**src/rtl/dmem_rmw_ctrl.sv**
```systemverilog
// dmem_rmw_ctrl: data-memory controller adding sub-word loads and read-modify-write stores
module dmem_rmw_ctrl #(
  parameter int ADDR_W     = 6,
  parameter bit BIG_ENDIAN = 1'b1
) (
  input  logic              clk,
  input  logic              reset,
  input  logic              req_valid,
  input  logic              req_we,
  input  logic [1:0]        req_size,
  input  logic              req_unsigned,
  input  logic [31:0]       req_addr,
  input  logic [31:0]       req_wdata,
  output logic              stall,
  output logic [31:0]       rdata,
  output logic              rdata_valid,
  output logic              misalign,
  output logic [ADDR_W-1:0] mem_addr,
  output logic              mem_we,
  output logic [31:0]       mem_wdata,
  input  logic [31:0]       mem_rdata
);
  typedef enum logic [1:0] {IDLE, MERGE, LRESP} state_t;
  state_t state_q, state_d;
  logic [1:0] off_q, off_d, size_q, size_d;
  logic uns_q, uns_d, rdata_valid_q, rdata_valid_d, misalign_q, misalign_d;
  logic [31:0] wdata_q, wdata_d, rdata_q, rdata_d;
  logic bad, go, word_st;
  logic [4:0] sh;
  logic [15:0] lane;
  logic [31:0] mask, ext;
  logic unused_addr;
  always_comb begin
    bad = req_size == 2'b11 || (req_size == 2'b01 && req_addr[0]) || (req_size == 2'b10 && req_addr[1:0] != 2'b00);
    go = state_q == IDLE && req_valid && !bad;
    word_st = go && req_we && req_size == 2'b10;
    // bit position of the addressed lane; word accesses are always at 0
    sh = size_q == 2'b10 ? 5'd0 : BIG_ENDIAN ? {(size_q == 2'b00 ? 2'd3 : 2'd2) - off_q, 3'b000} : {off_q, 3'b000};
    mask = (size_q == 2'b00 ? 32'h0000_00ff : 32'h0000_ffff) << sh;
    lane = 16'(mem_rdata >> sh);
    ext = size_q == 2'b00 ? {{24{lane[7] & ~uns_q}}, lane[7:0]} : size_q == 2'b01 ? {{16{lane[15] & ~uns_q}}, lane} : mem_rdata;
    stall = go && !word_st;
    mem_we = reset && (word_st || state_q == MERGE);
    mem_wdata = state_q == MERGE ? (mem_rdata & ~mask) | ((wdata_q << sh) & mask) : word_st ? req_wdata : 32'h0;
    state_d = go ? (req_we ? (word_st ? IDLE : MERGE) : LRESP) : IDLE;
    off_d = go ? req_addr[1:0] : off_q;
    size_d = go ? req_size : size_q;
    uns_d = go ? req_unsigned : uns_q;
    wdata_d = go ? req_wdata : wdata_q;
    rdata_valid_d = state_q == LRESP;
    rdata_d = state_q == LRESP ? ext : rdata_q;
    misalign_d = state_q == IDLE && req_valid && bad;
  end
  always_ff @(posedge clk or negedge reset)
    if (!reset) begin
      state_q <= IDLE;
      off_q <= 2'b00;
      size_q <= 2'b00;
      uns_q <= 1'b0;
      wdata_q <= 32'h0;
      rdata_q <= 32'h0;
      rdata_valid_q <= 1'b0;
      misalign_q <= 1'b0;
    end else begin
      state_q <= state_d;
      off_q <= off_d;
      size_q <= size_d;
      uns_q <= uns_d;
      wdata_q <= wdata_d;
      rdata_q <= rdata_d;
      rdata_valid_q <= rdata_valid_d;
      misalign_q <= misalign_d;
    end
  assign mem_addr = req_addr[ADDR_W+1:2];
  assign rdata = rdata_q;
  assign rdata_valid = rdata_valid_q;
  assign misalign = misalign_q;
  assign unused_addr = ^req_addr[31:ADDR_W+2];
endmodule

```
**config.mk**
```make
export PLATFORM = asap7
export DESIGN_NAME = dmem_rmw_ctrl
export DESIGN_NICKNAME = d
export VERILOG_FILES = /design/src/rtl/dmem_rmw_ctrl.sv
export SDC_FILE = /design/constraint.sdc
export NUM_CORES = 1
export LEC_CHECK = 0
export BUFFER_PORTS_ARGS = -buffer_cell BUFx4_ASAP7_75t_R
export CELL_PAD_IN_SITES_DETAIL_PLACEMENT = 1
export CELL_PAD_IN_SITES_GLOBAL_PLACEMENT = 1
export CORE_MARGIN = 1
export CORE_UTILIZATION = 43
export CORNER = TC
export DETAILED_ROUTE_END_ITERATION = 8
export PLACE_DENSITY_LB_ADDON = 0.12
export SYNTH_ARGS = -nofsm -noshare
export SYNTH_HDL_FRONTEND = slang
export SYNTH_SLANG_ARGS = --single-unit
export TNS_END_PERCENT = 20
```
**constraint.sdc**
```tcl
# times in ps, capacitances in fF
create_clock -name clk -period 567 [get_ports clk]
set_input_delay 28.35 -clock clk [delete_from_list [all_inputs] [get_ports clk]]
set_output_delay 28.35 -clock clk [all_outputs]
set_load 1 [all_outputs]
```
[Word level (Yosys, flattened, before mapping)]
Cells that the tools add are included.
W data, S select, Z words.
Storage, ports and cells
  bits in registers: 73
  input bits: 103
  output and inout bits: 74
  logic and storage cells: 53
Operators by class
  add/subtract/negate cells: 1
  equality and inequality tests: 7
  shifts and indexed selects: 3
  muxes and demuxes: 10
  bitwise gates (word level): 7
  reduce and logical (&&, ||, !) cells: 17
Operators with widths (number)
  $mux W32: 4
  $and A32 B32 Y32: 2
  $not A32 Y32: 1
  $or A32 B32 Y32: 1
  $shl A16 B5 Y32: 1
  $shl A32 B5 Y32: 1
  $shr A32 B5 Y16: 1
  $mux W16: 1
  $logic_and A1 B1 Y1: 9
  $eq A2 B2 Y1 const B: 4
  $eq A2 B1 Y1 const B: 3
  $mux W5: 1
  $logic_not A2 Y1: 2
  $mux W2: 2
  $logic_or A1 B1 Y1: 3
  $and A1 B1 Y1: 2
  $logic_not A1 Y1: 2
  $mux W1: 2
  $reduce_bool A2 Y1: 1
  $sub A2 B2 Y2: 1
  $not A1 Y1: 1

[Longest topological paths before layout]
Gate-level depths: netlist of the first run.
  depth after elaboration: 11
  depth in mapped cells: 9
  gate-level depth less buffers: 6

[Worst setup path before layout of the first run]
Ideal clock, no wire load.
  kind: register to output
  start point: register off_q[0]
  end point: output port mem_wdata[29]
  arrival: 276.9 ps
  data required time: 538.6 ps
  slack: 261.8 ps
  stages on the path, launching flop included: 9
  buffers on the path: 2
  cell sequence: DFFASRHQNx1 > BUFx4f > OR3x1 > INVx2 > NOR2x1 > BUFx4f > NAND2x1 > OAI21x1 > AO32x1
On the way
  word-level cells in the longest chain between the ends: 7
  elaborated cells between the ends (all ways): 9
  classes of those cells: add/sub (1); shift (2); mux (2); bitwise (4)
Ends and longest elaborated chain
  from (decl): RTL line 25  | logic [1:0] off_q, off_d, size_q, size_d;
  from (signal assigned): RTL line 57  | off_q <= 2'b00;
  from (signal assigned): RTL line 66  | off_q <= off_d;
  $sub A2 B2 Y2 (*): RTL line 38  | sh = size_q == 2'b10 ? 5'd0 : BIG_ENDIAN ? {(size_q == 2'b00 ? 2'd3 : 2'd2) - off_q, 3'b000} : {off_q, 3'b000} ...
  $mux W5 (*): RTL line 38
  $shl A16 B5 Y32: RTL line 39  | mask = (size_q == 2'b00 ? 32'h0000_00ff : 32'h0000_ffff) << sh;
  $not A32 Y32: RTL line 44  | mem_wdata = state_q == MERGE ? (mem_rdata & ~mask) | ((wdata_q << sh) & mask) : word_st ? req_wdata : 32'h0;
  $and A32 B32 Y32: RTL line 44
  $or A32 B32 Y32 (*): RTL line 44
  $mux W32 (*): RTL line 44
  to (decl): RTL line 20  | output logic [31:0] mem_wdata,
Every way passes the cells marked *; elsewhere a longest branch is shown, timed or not.

[Worst setup path after layout of the first run]
  start point: register size_q[1]
  end point: output port mem_wdata[21]
On the way
  word-level cells in the longest chain between the ends: 9
  elaborated cells between the ends (all ways): 13
  classes of those cells: add/sub (1); eq/ne (1); shift (2); mux (4); bitwise (4); reduce/logical (1)
Ends and longest elaborated chain
  from (decl): RTL line 25
  from (signal assigned): RTL line 67  | size_q <= size_d;
  $logic_not A2 Y1: RTL line 38, 39
  $mux W1: RTL line 38
  $sub A2 B2 Y2: RTL line 38
  $mux W5: RTL line 38
  $shl A16 B5 Y32: RTL line 39
  $not A32 Y32: RTL line 44
  $and A32 B32 Y32: RTL line 44
  $or A32 B32 Y32 (*): RTL line 44
  $mux W32 (*): RTL line 44
Marks and branches as above.

==> flow_summary_export.csv, run 1 <==
group,metric,value,unit
run_status,status,"complete, but fails checks",
run_status,failed_checks,"hold timing",
critical_path,r2r_slack,131,ps
die,placementRows,46,
sta,setup_viol,0,
routing,vias_per_cell,7.34,
sta,timing.final.crit_share,86.4,%
sta,clock_skew,3.82,ps
sta,worst_slew_pin_slew,192,ps
clock_network,cts_inserted_buffers,9,
sta,min_period,490,ps
sta,worst_hold_slack,-1.28,ps
die,core_area,155,µm²
die,io_pins,177,
critical_path,critPathLaunchType,"flip-flop",
routing,first_iter_violations,211,
worst_hold_path,hold_class,"in -> async",
power_and_ir_drop,leakage,67.4,nW
routing,antenna_left,0,
critical_path,r2r-start,"size_q[1]",
grt,first_global_vias,5620,
critical_path,critical_path_buf_inv_count,1,
sta,setup_tns,0,ps
layout,syn_to_final_growth,29.5,%
layout,fin_nets,829,
placed_design,portBuffers,140,
synth,syn_inst,523,
die,die_width,14.5,µm
synth,synth_fa_ha_area_share,0,%
critical_path,reg2reg_to,"rdata[15]",
clock_network,ctsRootBufferMaster,"BUFx4",
synth,seq_area_frac_synth,36.4,%
critical_path,cp-end-kind,"output port",
synth,syn-cell-area,67.6,µm²
sta,maxSlewHeadroom,40.0,%
layout,layout_commonest_cell,"BUFx4",
clock_network,clockBufferDepth,2,
synth,synth-simple-area-share,15.6,%
layout,final_cell_mix,"149 x BUFx4, 83 x AO21x1, 65 x INVx1, 65 x DFFASRHQNx1, 65 x TIEHIx1",
layout,antenna_cells,0,
synth,synth-compound-area-share,36.8,%
synth,synth_area_leaders,"DFFASRHQNx1 36%, AO21x1 11%, OA22x2 5.2%, NAND2x1 4.8%, INVx1 4.2%",
clock_network,cts_hold_buf,26,
die,start_util,43.7,%
synth,synth_top_area_share,36.4,%
sta,fmax,2040,MHz
critical_path,cpPeakStageDelay,117,ps
critical_path,critical-path-top-delay-family,"compound AO/OA/AOI/OAI gates",
synth,synth_top_area_cell,"DFFASRHQNx1",
grt,grt_pass1_wl,3100,µm
clock_network,postCtsSetupBuffers,0,
routing,drt_wl_total,2080,µm
job,cap_viol_max_count,0,
critical_path,worst_path_max_delay_cell,"DFFASRHQNx1",
routing,dr.pass1.iters,4,
sta,rsz0062_at_grt,"false",
layout,fillerInstances,1176,
placed_design,pre_cts_ws,137,ps
critical_path,arrival,462,ps
clock_network,cts.sinks,65,
synth,ys_warn_count,1,
critical_path,worst-path-max-fanout,25,
sta,layout_setup_ws,77.1,ps
grt,grt_max_degree,67,
die,die_area,211,µm²
sta,final_hold_viol_count,1,
clock_network,clk_latency,63,ps
placed_design,hpwl,1580,µm
routing,vias,6035,
clock_network,h-tree-depth,3,
grt,overflow,0,
die,die_h,14.5,µm
synth,synth.distinct_cells,33,
critical_path,r2r_cells,6,
synth,synth_comb_area_leader,"compound AO/OA/AOI/OAI gates",
routing,drc,0,
clock_network,cts_resized,0,
clock_network,clk_pin_slew_worst_paths,22,ps
sta,maxSlewViolCount,0,
critical_path,cp_cell_sequence,"AND2x4 -> AO21x1 -> AND2x2 -> AOI21x1 -> AO221x1 -> AO32x1 -> BUFx4",
placed_design,globalplace.congestion,0.593,
clock_network,cts_tree,"built",
synth,avgSynthCellArea,0.129,µm²
power_and_ir_drop,peakVddDrop,0.00171,V
critical_path,path_class,"reg -> out",
layout,drive_above_1_share,38.1,%
synth,synth_seq_cells,65,
grt,grt_usage,11.9,%
synth,synth_xor_area_share,0.237,%
power_and_ir_drop,powerDensity,7170,nW/µm²
routing,wl_per_cell,2.52,µm
critical_path,critPathRequiredTime,539,ps
[logic make-up after synthesis]
logic type / after synthesis
other cells: 1
compound gates: 222
flops: 65
xor+xnor: 1
buf+inv: 115
simple gates: 119
[state kept, by name, indices dropped and copies added (netlist names)]
register / cells
rdata_valid: 1
misalign: 1
rdata: 32
wdata_q: 24
off_q: 2
uns_q: 1
state_q: 2
size_q: 2
[area by class of cell]
| cell class | count | area [µm²] | area share, % |
|---|---|---|---|
| clock buffers | 14 | 1.82 | 2.08 |
| clock inverters | 1 | 0.0729 | 0.0832 |
| inverters | 67 | 2.96 | 3.38 |
| multi-input cells | 342 | 35.6 | 40.6 |
| flip-flops and latches | 65 | 24.6 | 28.1 |
| well taps | 92 | 2.68 | 3.06 |
| tie cells | 65 | 2.84 | 3.25 |
| repair buffers | 176 | 17.0 | 19.4 |
[cell usage after synthesis (all sizes together)]
library cell,instances
AND2,25
AND3,27
AND4,3
AND5,1
AO21,85
AO22,7
AO221,9
AO31,1
AO32,24
AOI21,10
AOI22,1
BUF,48
DFFASRHQN,65
INV,67
NAND2,37
NOR2,21
OA21,11
OA211,18
OA22,24
OA31,2
OAI21,23
OAI22,7
OR2,1
OR3,4
TIEHI,1
XOR2,1
[through the flow]
| step | power, W | area (µm²) | utilization [%] | cells |
|---|---|---|---|---|
| finish | 0.000629 | 87.6 | 56.6 | 822 |
| CTS | 0.000628 | 87.2 | 56.3 | 817 |
| detailed placement | 0.000518 | 83.5 | 53.9 | 776 |
| global route | 0.000651 | 87.6 | 56.6 | 822 |
| floorplan | 0.000435 | 70.4 | - | 587 |
| global placement | 0.000513 | 83.5 | 53.9 | 776 |
[metal layers]
metal / track usage [%] / wire length (µm) / vias to the layer above
M5: 3.90 / 89 / 0
M7: 0 / 0 / -
M4: 3.19 / 235 / 101
M3: 24.1 / 1020 / 442
M2: 26.8 / 730 / 3308
M6: 0 / 0 / 0
M1: - / - / 2184
[worst max path at each step]
stage	start	end	slack, ps	cells past startpoint
detailed placement	size_q[1]	rdata[15]	137	6
global route	size_q[1]	mem_wdata[21]	60	7
finish	size_q[1]	mem_wdata[21]	77	7
CTS	size_q[1]	mem_wdata[23]	78	7
global placement	size_q[1]	rdata[15]	140	6
floorplan	off_q[0]	mem_wdata[29]	262	8
[where the power goes]
part | internal [W] | switching [W] | total [W]
combinational | 0.000164 | 0.000155 | 0.000319
sequential | 0.000170 | 0.0000302 | 0.000200
clock | 0.0000599 | 0.0000493 | 0.000109
total | 0.000394 | 0.000234 | 0.000629
No activity file was read; power rests on OpenSTA's default activity.
==> run 2: changes to the inputs <==
--- a/config.mk
+++ b/config.mk
@@ -9,7 +9,7 @@
 export CELL_PAD_IN_SITES_DETAIL_PLACEMENT = 1
 export CELL_PAD_IN_SITES_GLOBAL_PLACEMENT = 1
 export CORE_MARGIN = 1
-export CORE_UTILIZATION = 43
+export CORE_UTILIZATION = 35
 export CORNER = TC
 export DETAILED_ROUTE_END_ITERATION = 8
 export PLACE_DENSITY_LB_ADDON = 0.12
==> flow_summary_export.csv, run 2 (synthesized netlist as in run 1, its figures left out) <==
group,metric,value,unit
run_status,status,"finished, final reports clean",
critical_path,critPathLaunchType,"flip-flop",
layout,fin_nets,833,
layout,syn_to_final_growth,30.3,%
clock_network,clk_latency,63,ps
routing,vias,6111,
grt,grt_max_degree,63,
routing,dr.max_layer_used,"M5",
die,die_area,253,µm²
die,placementRows,51,
layout,final_area,88.2,µm²
sta,worst_slew_pin_slew,232,ps
die,start_util,35.5,%
routing,antenna_left,0,
clock_network,cts_resized,0,
routing,dr.pass1.iters,4,
worst_hold_path,min_path_cells,3,
layout,drive_above_1_share,38.6,%
layout,final_util,46.3,%
clock_network,cts_tree,"built",
routing,wl_m3,996,µm
sta,min_period,487,ps
clock_network,cts.sinks,65,
routing,vias_per_cell,7.30,
routing,wl_m2,831,µm
grt,overflow,0,
grt,grt_pass1_wl,3190,µm
sta,final_hold_viol_count,0,
placed_design,place_area,83.8,µm²
critical_path,worst-path-max-fanout,34,
clock_network,ctsRootBufferMaster,"BUFx4",
die,io_pins,177,
clock_network,clk_pin_slew_worst_paths,22,ps
critical_path,cp-end-kind,"output port",
clock_network,clockBufferDepth,2,
placed_design,globalplace.congestion,0.589,
critical_path,path_class,"reg -> out",
power_and_ir_drop,powerDensity,7080,nW/µm²
placed_design,placedCellCount,786,
worst_hold_path,hold_class,"in -> reg",
critical_path,arrival,459,ps
clock_network,cts_inserted_buffers,9,
layout,largest_reg_flops,32,
critical_path,r2r_cells,6,
sta,fmax,2050,MHz
routing,wl_per_cell,2.55,µm
power_and_ir_drop,peakVddDrop,0.00144,V
die,die_width,15.9,µm
die,core_area,190,µm²
grt,first_global_vias,5641,
layout,layout_commonest_cell,"BUFx4",
power_and_ir_drop,leakage,67.5,nW
sta,rsz0062_at_grt,"false",
placed_design,portBuffers,140,
sta,clock_skew,3.49,ps
layout,final_cell_mix,"149 x BUFx4, 83 x AO21x1, 65 x DFFASRHQNx1, 65 x TIEHIx1, 64 x INVx1",
die,die_h,15.9,µm
layout,antenna_cells,0,
sta,setup_tns,0,ps
sta,timing.final.crit_share,85.9,%
sta,maxSlewHeadroom,27.7,%
clock_network,h-tree-depth,3,
job,cap_viol_max_count,0,
grt,grt_usage,10.4,%
critical_path,r2r_slack,144,ps
placed_design,hpwl,1630,µm
sta,setup_viol,0,
routing,drt_wl_total,2140,µm
layout,final_cells,837,
routing,dr_wl_m4,213,µm
routing,first_iter_violations,162,
routing,drc,0,
critical_path,critPathRequiredTime,539,ps
sta,maxSlewViolCount,0,
[run 2: cell types whose count changed in the layout (fill, tap and decap cells not counted)]
cell | previous run | this run
BUFx2 | 31 | 36
BUFx8 | 4 | 0
BUFx10 | 1 | 3
INVx1 | 65 | 64
INVx2 | 2 | 3
INVx3 | 1 | 2
INVx4 | 0 | 1
[run 2: power by group]
part	total [W]	internal [W]	switching, W
Clock	0.000106	0.0000544	0.0000517
Sequential	0.000199	0.000170	0.0000292
Combinational	0.000319	0.000164	0.000154
Total	0.000624	0.000389	0.000235
[run 2: routing by layer]
layer,track usage [%],vias to the layer above
M2,24.8,3419
M7,0,-
M6,0,0
M5,3.26,0
M4,2.65,95
M3,20.0,404
M1,-,2193
[run 2: final cells by class]
class | count | area, µm²
multi-input cells | 342 | 35.6
flip-flops and latches | 65 | 24.6
repair buffers | 180 | 17.3
fillers | 1313 | 102
clock inverters | 3 | 0.233
clock buffers | 13 | 1.60
inverters | 67 | 2.97
well taps | 102 | 2.97
tie cells | 65 | 2.84
[run 2: critical path, stage by stage (launching register included)]
cell and delay, ps:
DFFASRHQNx1 73, AND3x1 71, AND2x2 34, AND4x1 124, AO32x1 58, BUFx4 27
[run 2: final timing paths]
check                                     end    startpoint
worst max-delay path            mem_wdata[18]    state_q[0]
worst min-delay path                 rdata[3]  mem_rdata[3]
worst max register to register      rdata[15]      off_q[0]
worst min register to register       rdata[5]      rdata[5]
max in group asynchronous           rdata[12]         reset
min in group asynchronous          wdata_q[8]         reset
[run 2: what timing repair did]
| action | in CTS | in global routing |
|---|---|---|
| setup buffers | 0 | 0 |
| hold endpoints to repair | 26 | 11 |
| hold buffers | 26 | 9 |
[run 2: stage by stage]
step,hold WS [ps],power [W],setup WS [ps]
3_5_place_dp,32.3,0.000518,147
3_3_place_gp,32.2,0.000514,149
4_1_cts,0.542,0.000626,79.0
6_report,4.30,0.000624,79.8
2_1_floorplan,7.19,0.000435,262
5_1_grt,0.126,0.000650,61.0
==> run 3: changes to the inputs <==
--- a/config.mk
+++ b/config.mk
@@ -12,6 +12,7 @@
 export CORE_UTILIZATION = 35
 export CORNER = TC
 export DETAILED_ROUTE_END_ITERATION = 8
+export HOLD_SLACK_MARGIN = 15.0
 export PLACE_DENSITY_LB_ADDON = 0.12
 export SYNTH_ARGS = -nofsm -noshare
 export SYNTH_HDL_FRONTEND = slang
==> flow_summary_export.csv, run 3 (synthesized netlist as in run 1, its figures left out) <==
group,metric,value,unit
critical_path,critical_path_buf_inv_count,1,
clock_network,postCtsSetupBuffers,0,
die,placementRows,51,
critical_path,cp-endpoint,"mem_wdata[18]",
clock_network,cts.sinks,65,
clock_network,cts_tree,"built",
routing,vias_per_cell,7.05,
die,die_width,15.9,µm
clock_network,clk_latency,63,ps
placed_design,hpwl,1630,µm
critical_path,cp-end-kind,"output port",
routing,wl_m3,1020,µm
die,core_area,190,µm²
sta,layout_setup_ws,79.8,ps
clock_network,clk_pin_slew_worst_paths,22,ps
layout,largest_reg_flops,32,
sta,rsz0062_at_grt,"false",
layout,antenna_cells,0,
die,io_pins,177,
sta,maxSlewHeadroom,28.0,%
job,cap_viol_max_count,0,
sta,setup_tns,0,ps
power_and_ir_drop,peakVddDrop,0.00147,V
routing,wl_per_cell,2.48,µm
clock_network,ctsRootBufferMaster,"BUFx4",
layout,fin_nets,874,
clock_network,cts_inserted_buffers,9,
layout,drive_above_1_share,41.9,%
critical_path,cpPeakStageDelay,123,ps
grt,overflow,0,
critical_path,r2r-start,"off_q[0]",
routing,drc,0,
die,die_h,15.9,µm
routing,vias,6188,
critical_path,critPathRequiredTime,539,ps
grt,first_global_vias,5817,
worst_hold_path,hold_class,"in -> reg",
clock_network,h-tree-depth,3,
sta,clock_skew,3.44,ps
placed_design,pre_cts_ws,147,ps
critical_path,worst-path-max-fanout,34,
power_and_ir_drop,powerDensity,6900,nW/µm²
sta,fmax,2050,MHz
critical_path,reg2reg_to,"rdata[15]",
clock_network,clockBufferDepth,2,
sta,setup_viol,0,
sta,worst_slew_pin_slew,230,ps
critical_path,worst_path_max_delay_cell,"AND4x1",
routing,antenna_left,0,
routing,wl_m2,847,µm
critical_path,critical_path_depth,5,
critical_path,path_class,"reg -> out",
run_status,status,"finished, final reports clean",
clock_network,cts_resized,0,
placed_design,portBuffers,140,
critical_path,critPathLaunchType,"flip-flop",
routing,drt_wl_total,2180,µm
critical_path,cp-startpoint,"state_q[0]",
layout,syn_to_final_growth,34.7,%
critical_path,arrival,459,ps
grt,grt_pass1_wl,3280,µm
die,die_area,253,µm²
layout,final_util,47.9,%
routing,dr_wl_m4,207,µm
power_and_ir_drop,leakage,70.3,nW
layout,layout_commonest_cell,"BUFx4",
placed_design,placedCellCount,786,
layout,final_cell_mix,"149 x BUFx4, 83 x AO21x1, 77 x BUFx2, 65 x DFFASRHQNx1, 65 x TIEHIx1",
critical_path,r2r_slack,137,ps
critical_path,r2r_cells,6,
layout,final_cells,878,
sta,final_hold_viol_count,0,
critical_path,cp_cell_sequence,"AND3x1 -> AND2x2 -> AND4x1 -> AO32x1 -> BUFx4",
critical_path,critical-path-top-delay-family,"simple AND/OR/NAND/NOR gates",
die,start_util,35.5,%
sta,maxSlewViolCount,0,
grt,grt_max_degree,63,
sta,min_period,487,ps
placed_design,globalplace.congestion,0.589,
routing,first_iter_violations,150,
sta,worst_hold_slack,18.6,ps
sta,timing.final.crit_share,85.9,%
routing,dr.pass1.iters,4,
grt,grt_usage,10.6,%
==> run 3: cell count changes in the layout (fill, tap and decap cells not counted), sizes merged <==
cell / previous run / this run
BUF: 193 / 234
==> run 3: layout make-up <==
class / instances / area [µm²]
fillers: 1344 / 99.2
inverters: 67 / 2.97
multi-input cells: 342 / 35.6
clock inverters: 3 / 0.233
clock buffers: 13 / 1.60
flip-flops and latches: 65 / 24.6
repair buffers: 221 / 20.3
well taps: 102 / 2.97
tie cells: 65 / 2.84
==> run 3: stage by stage <==
| step | power (W) | cell area, µm² |
|---|---|---|
| floorplan | 0.000435 | 70.4 |
| global placement | 0.000514 | 83.8 |
| detailed placement | 0.000518 | 83.8 |
| CTS | 0.000630 | 90.2 |
| global route | 0.000655 | 91.1 |
| finish | 0.000629 | 91.1 |
==> run 3: what timing repair did <==
item,in CTS,in global routing
hold buffers,63,13
hold endpoints to repair,44,15
endpoints found under the setup margin,0,0
==> run 3: worst min-delay path: cells and delay by family <==
kind                   cells  cell delay, ps
AOI/OAI and AO/OA          2              28
buffers and inverters      2              40
==> run 3: how the worst min path moves through the flow <==
stage | start | endpoint | slack [ps] | cells after the start
CTS | mem_rdata[7] | rdata[7] | 15 | 3
detailed placement | reset | wdata_q[8] | 32 | 1
finish | mem_rdata[4] | rdata[4] | 19 | 4
global placement | reset | wdata_q[8] | 32 | 1
global route | mem_rdata[1] | rdata[1] | 15 | 4
floorplan | reset | misalign | 7 | 0
==> run 3: where the power goes <==
part	total [W]	internal (W)	switching (W)
registers	0.000199	0.000170	0.0000293
logic	0.000324	0.000168	0.000156
clock network	0.000106	0.0000544	0.0000512
==> run 3: metal layers <==
metal	vias to the layer above	part of all wire (%)	GRT usage, %
M1	2275	-	-
M3	398	47	20.6
M7	-	0	0
M5	0	4.4	3.29
M2	3416	39	25.3
M6	0	0	0
M4	99	9.5	2.58
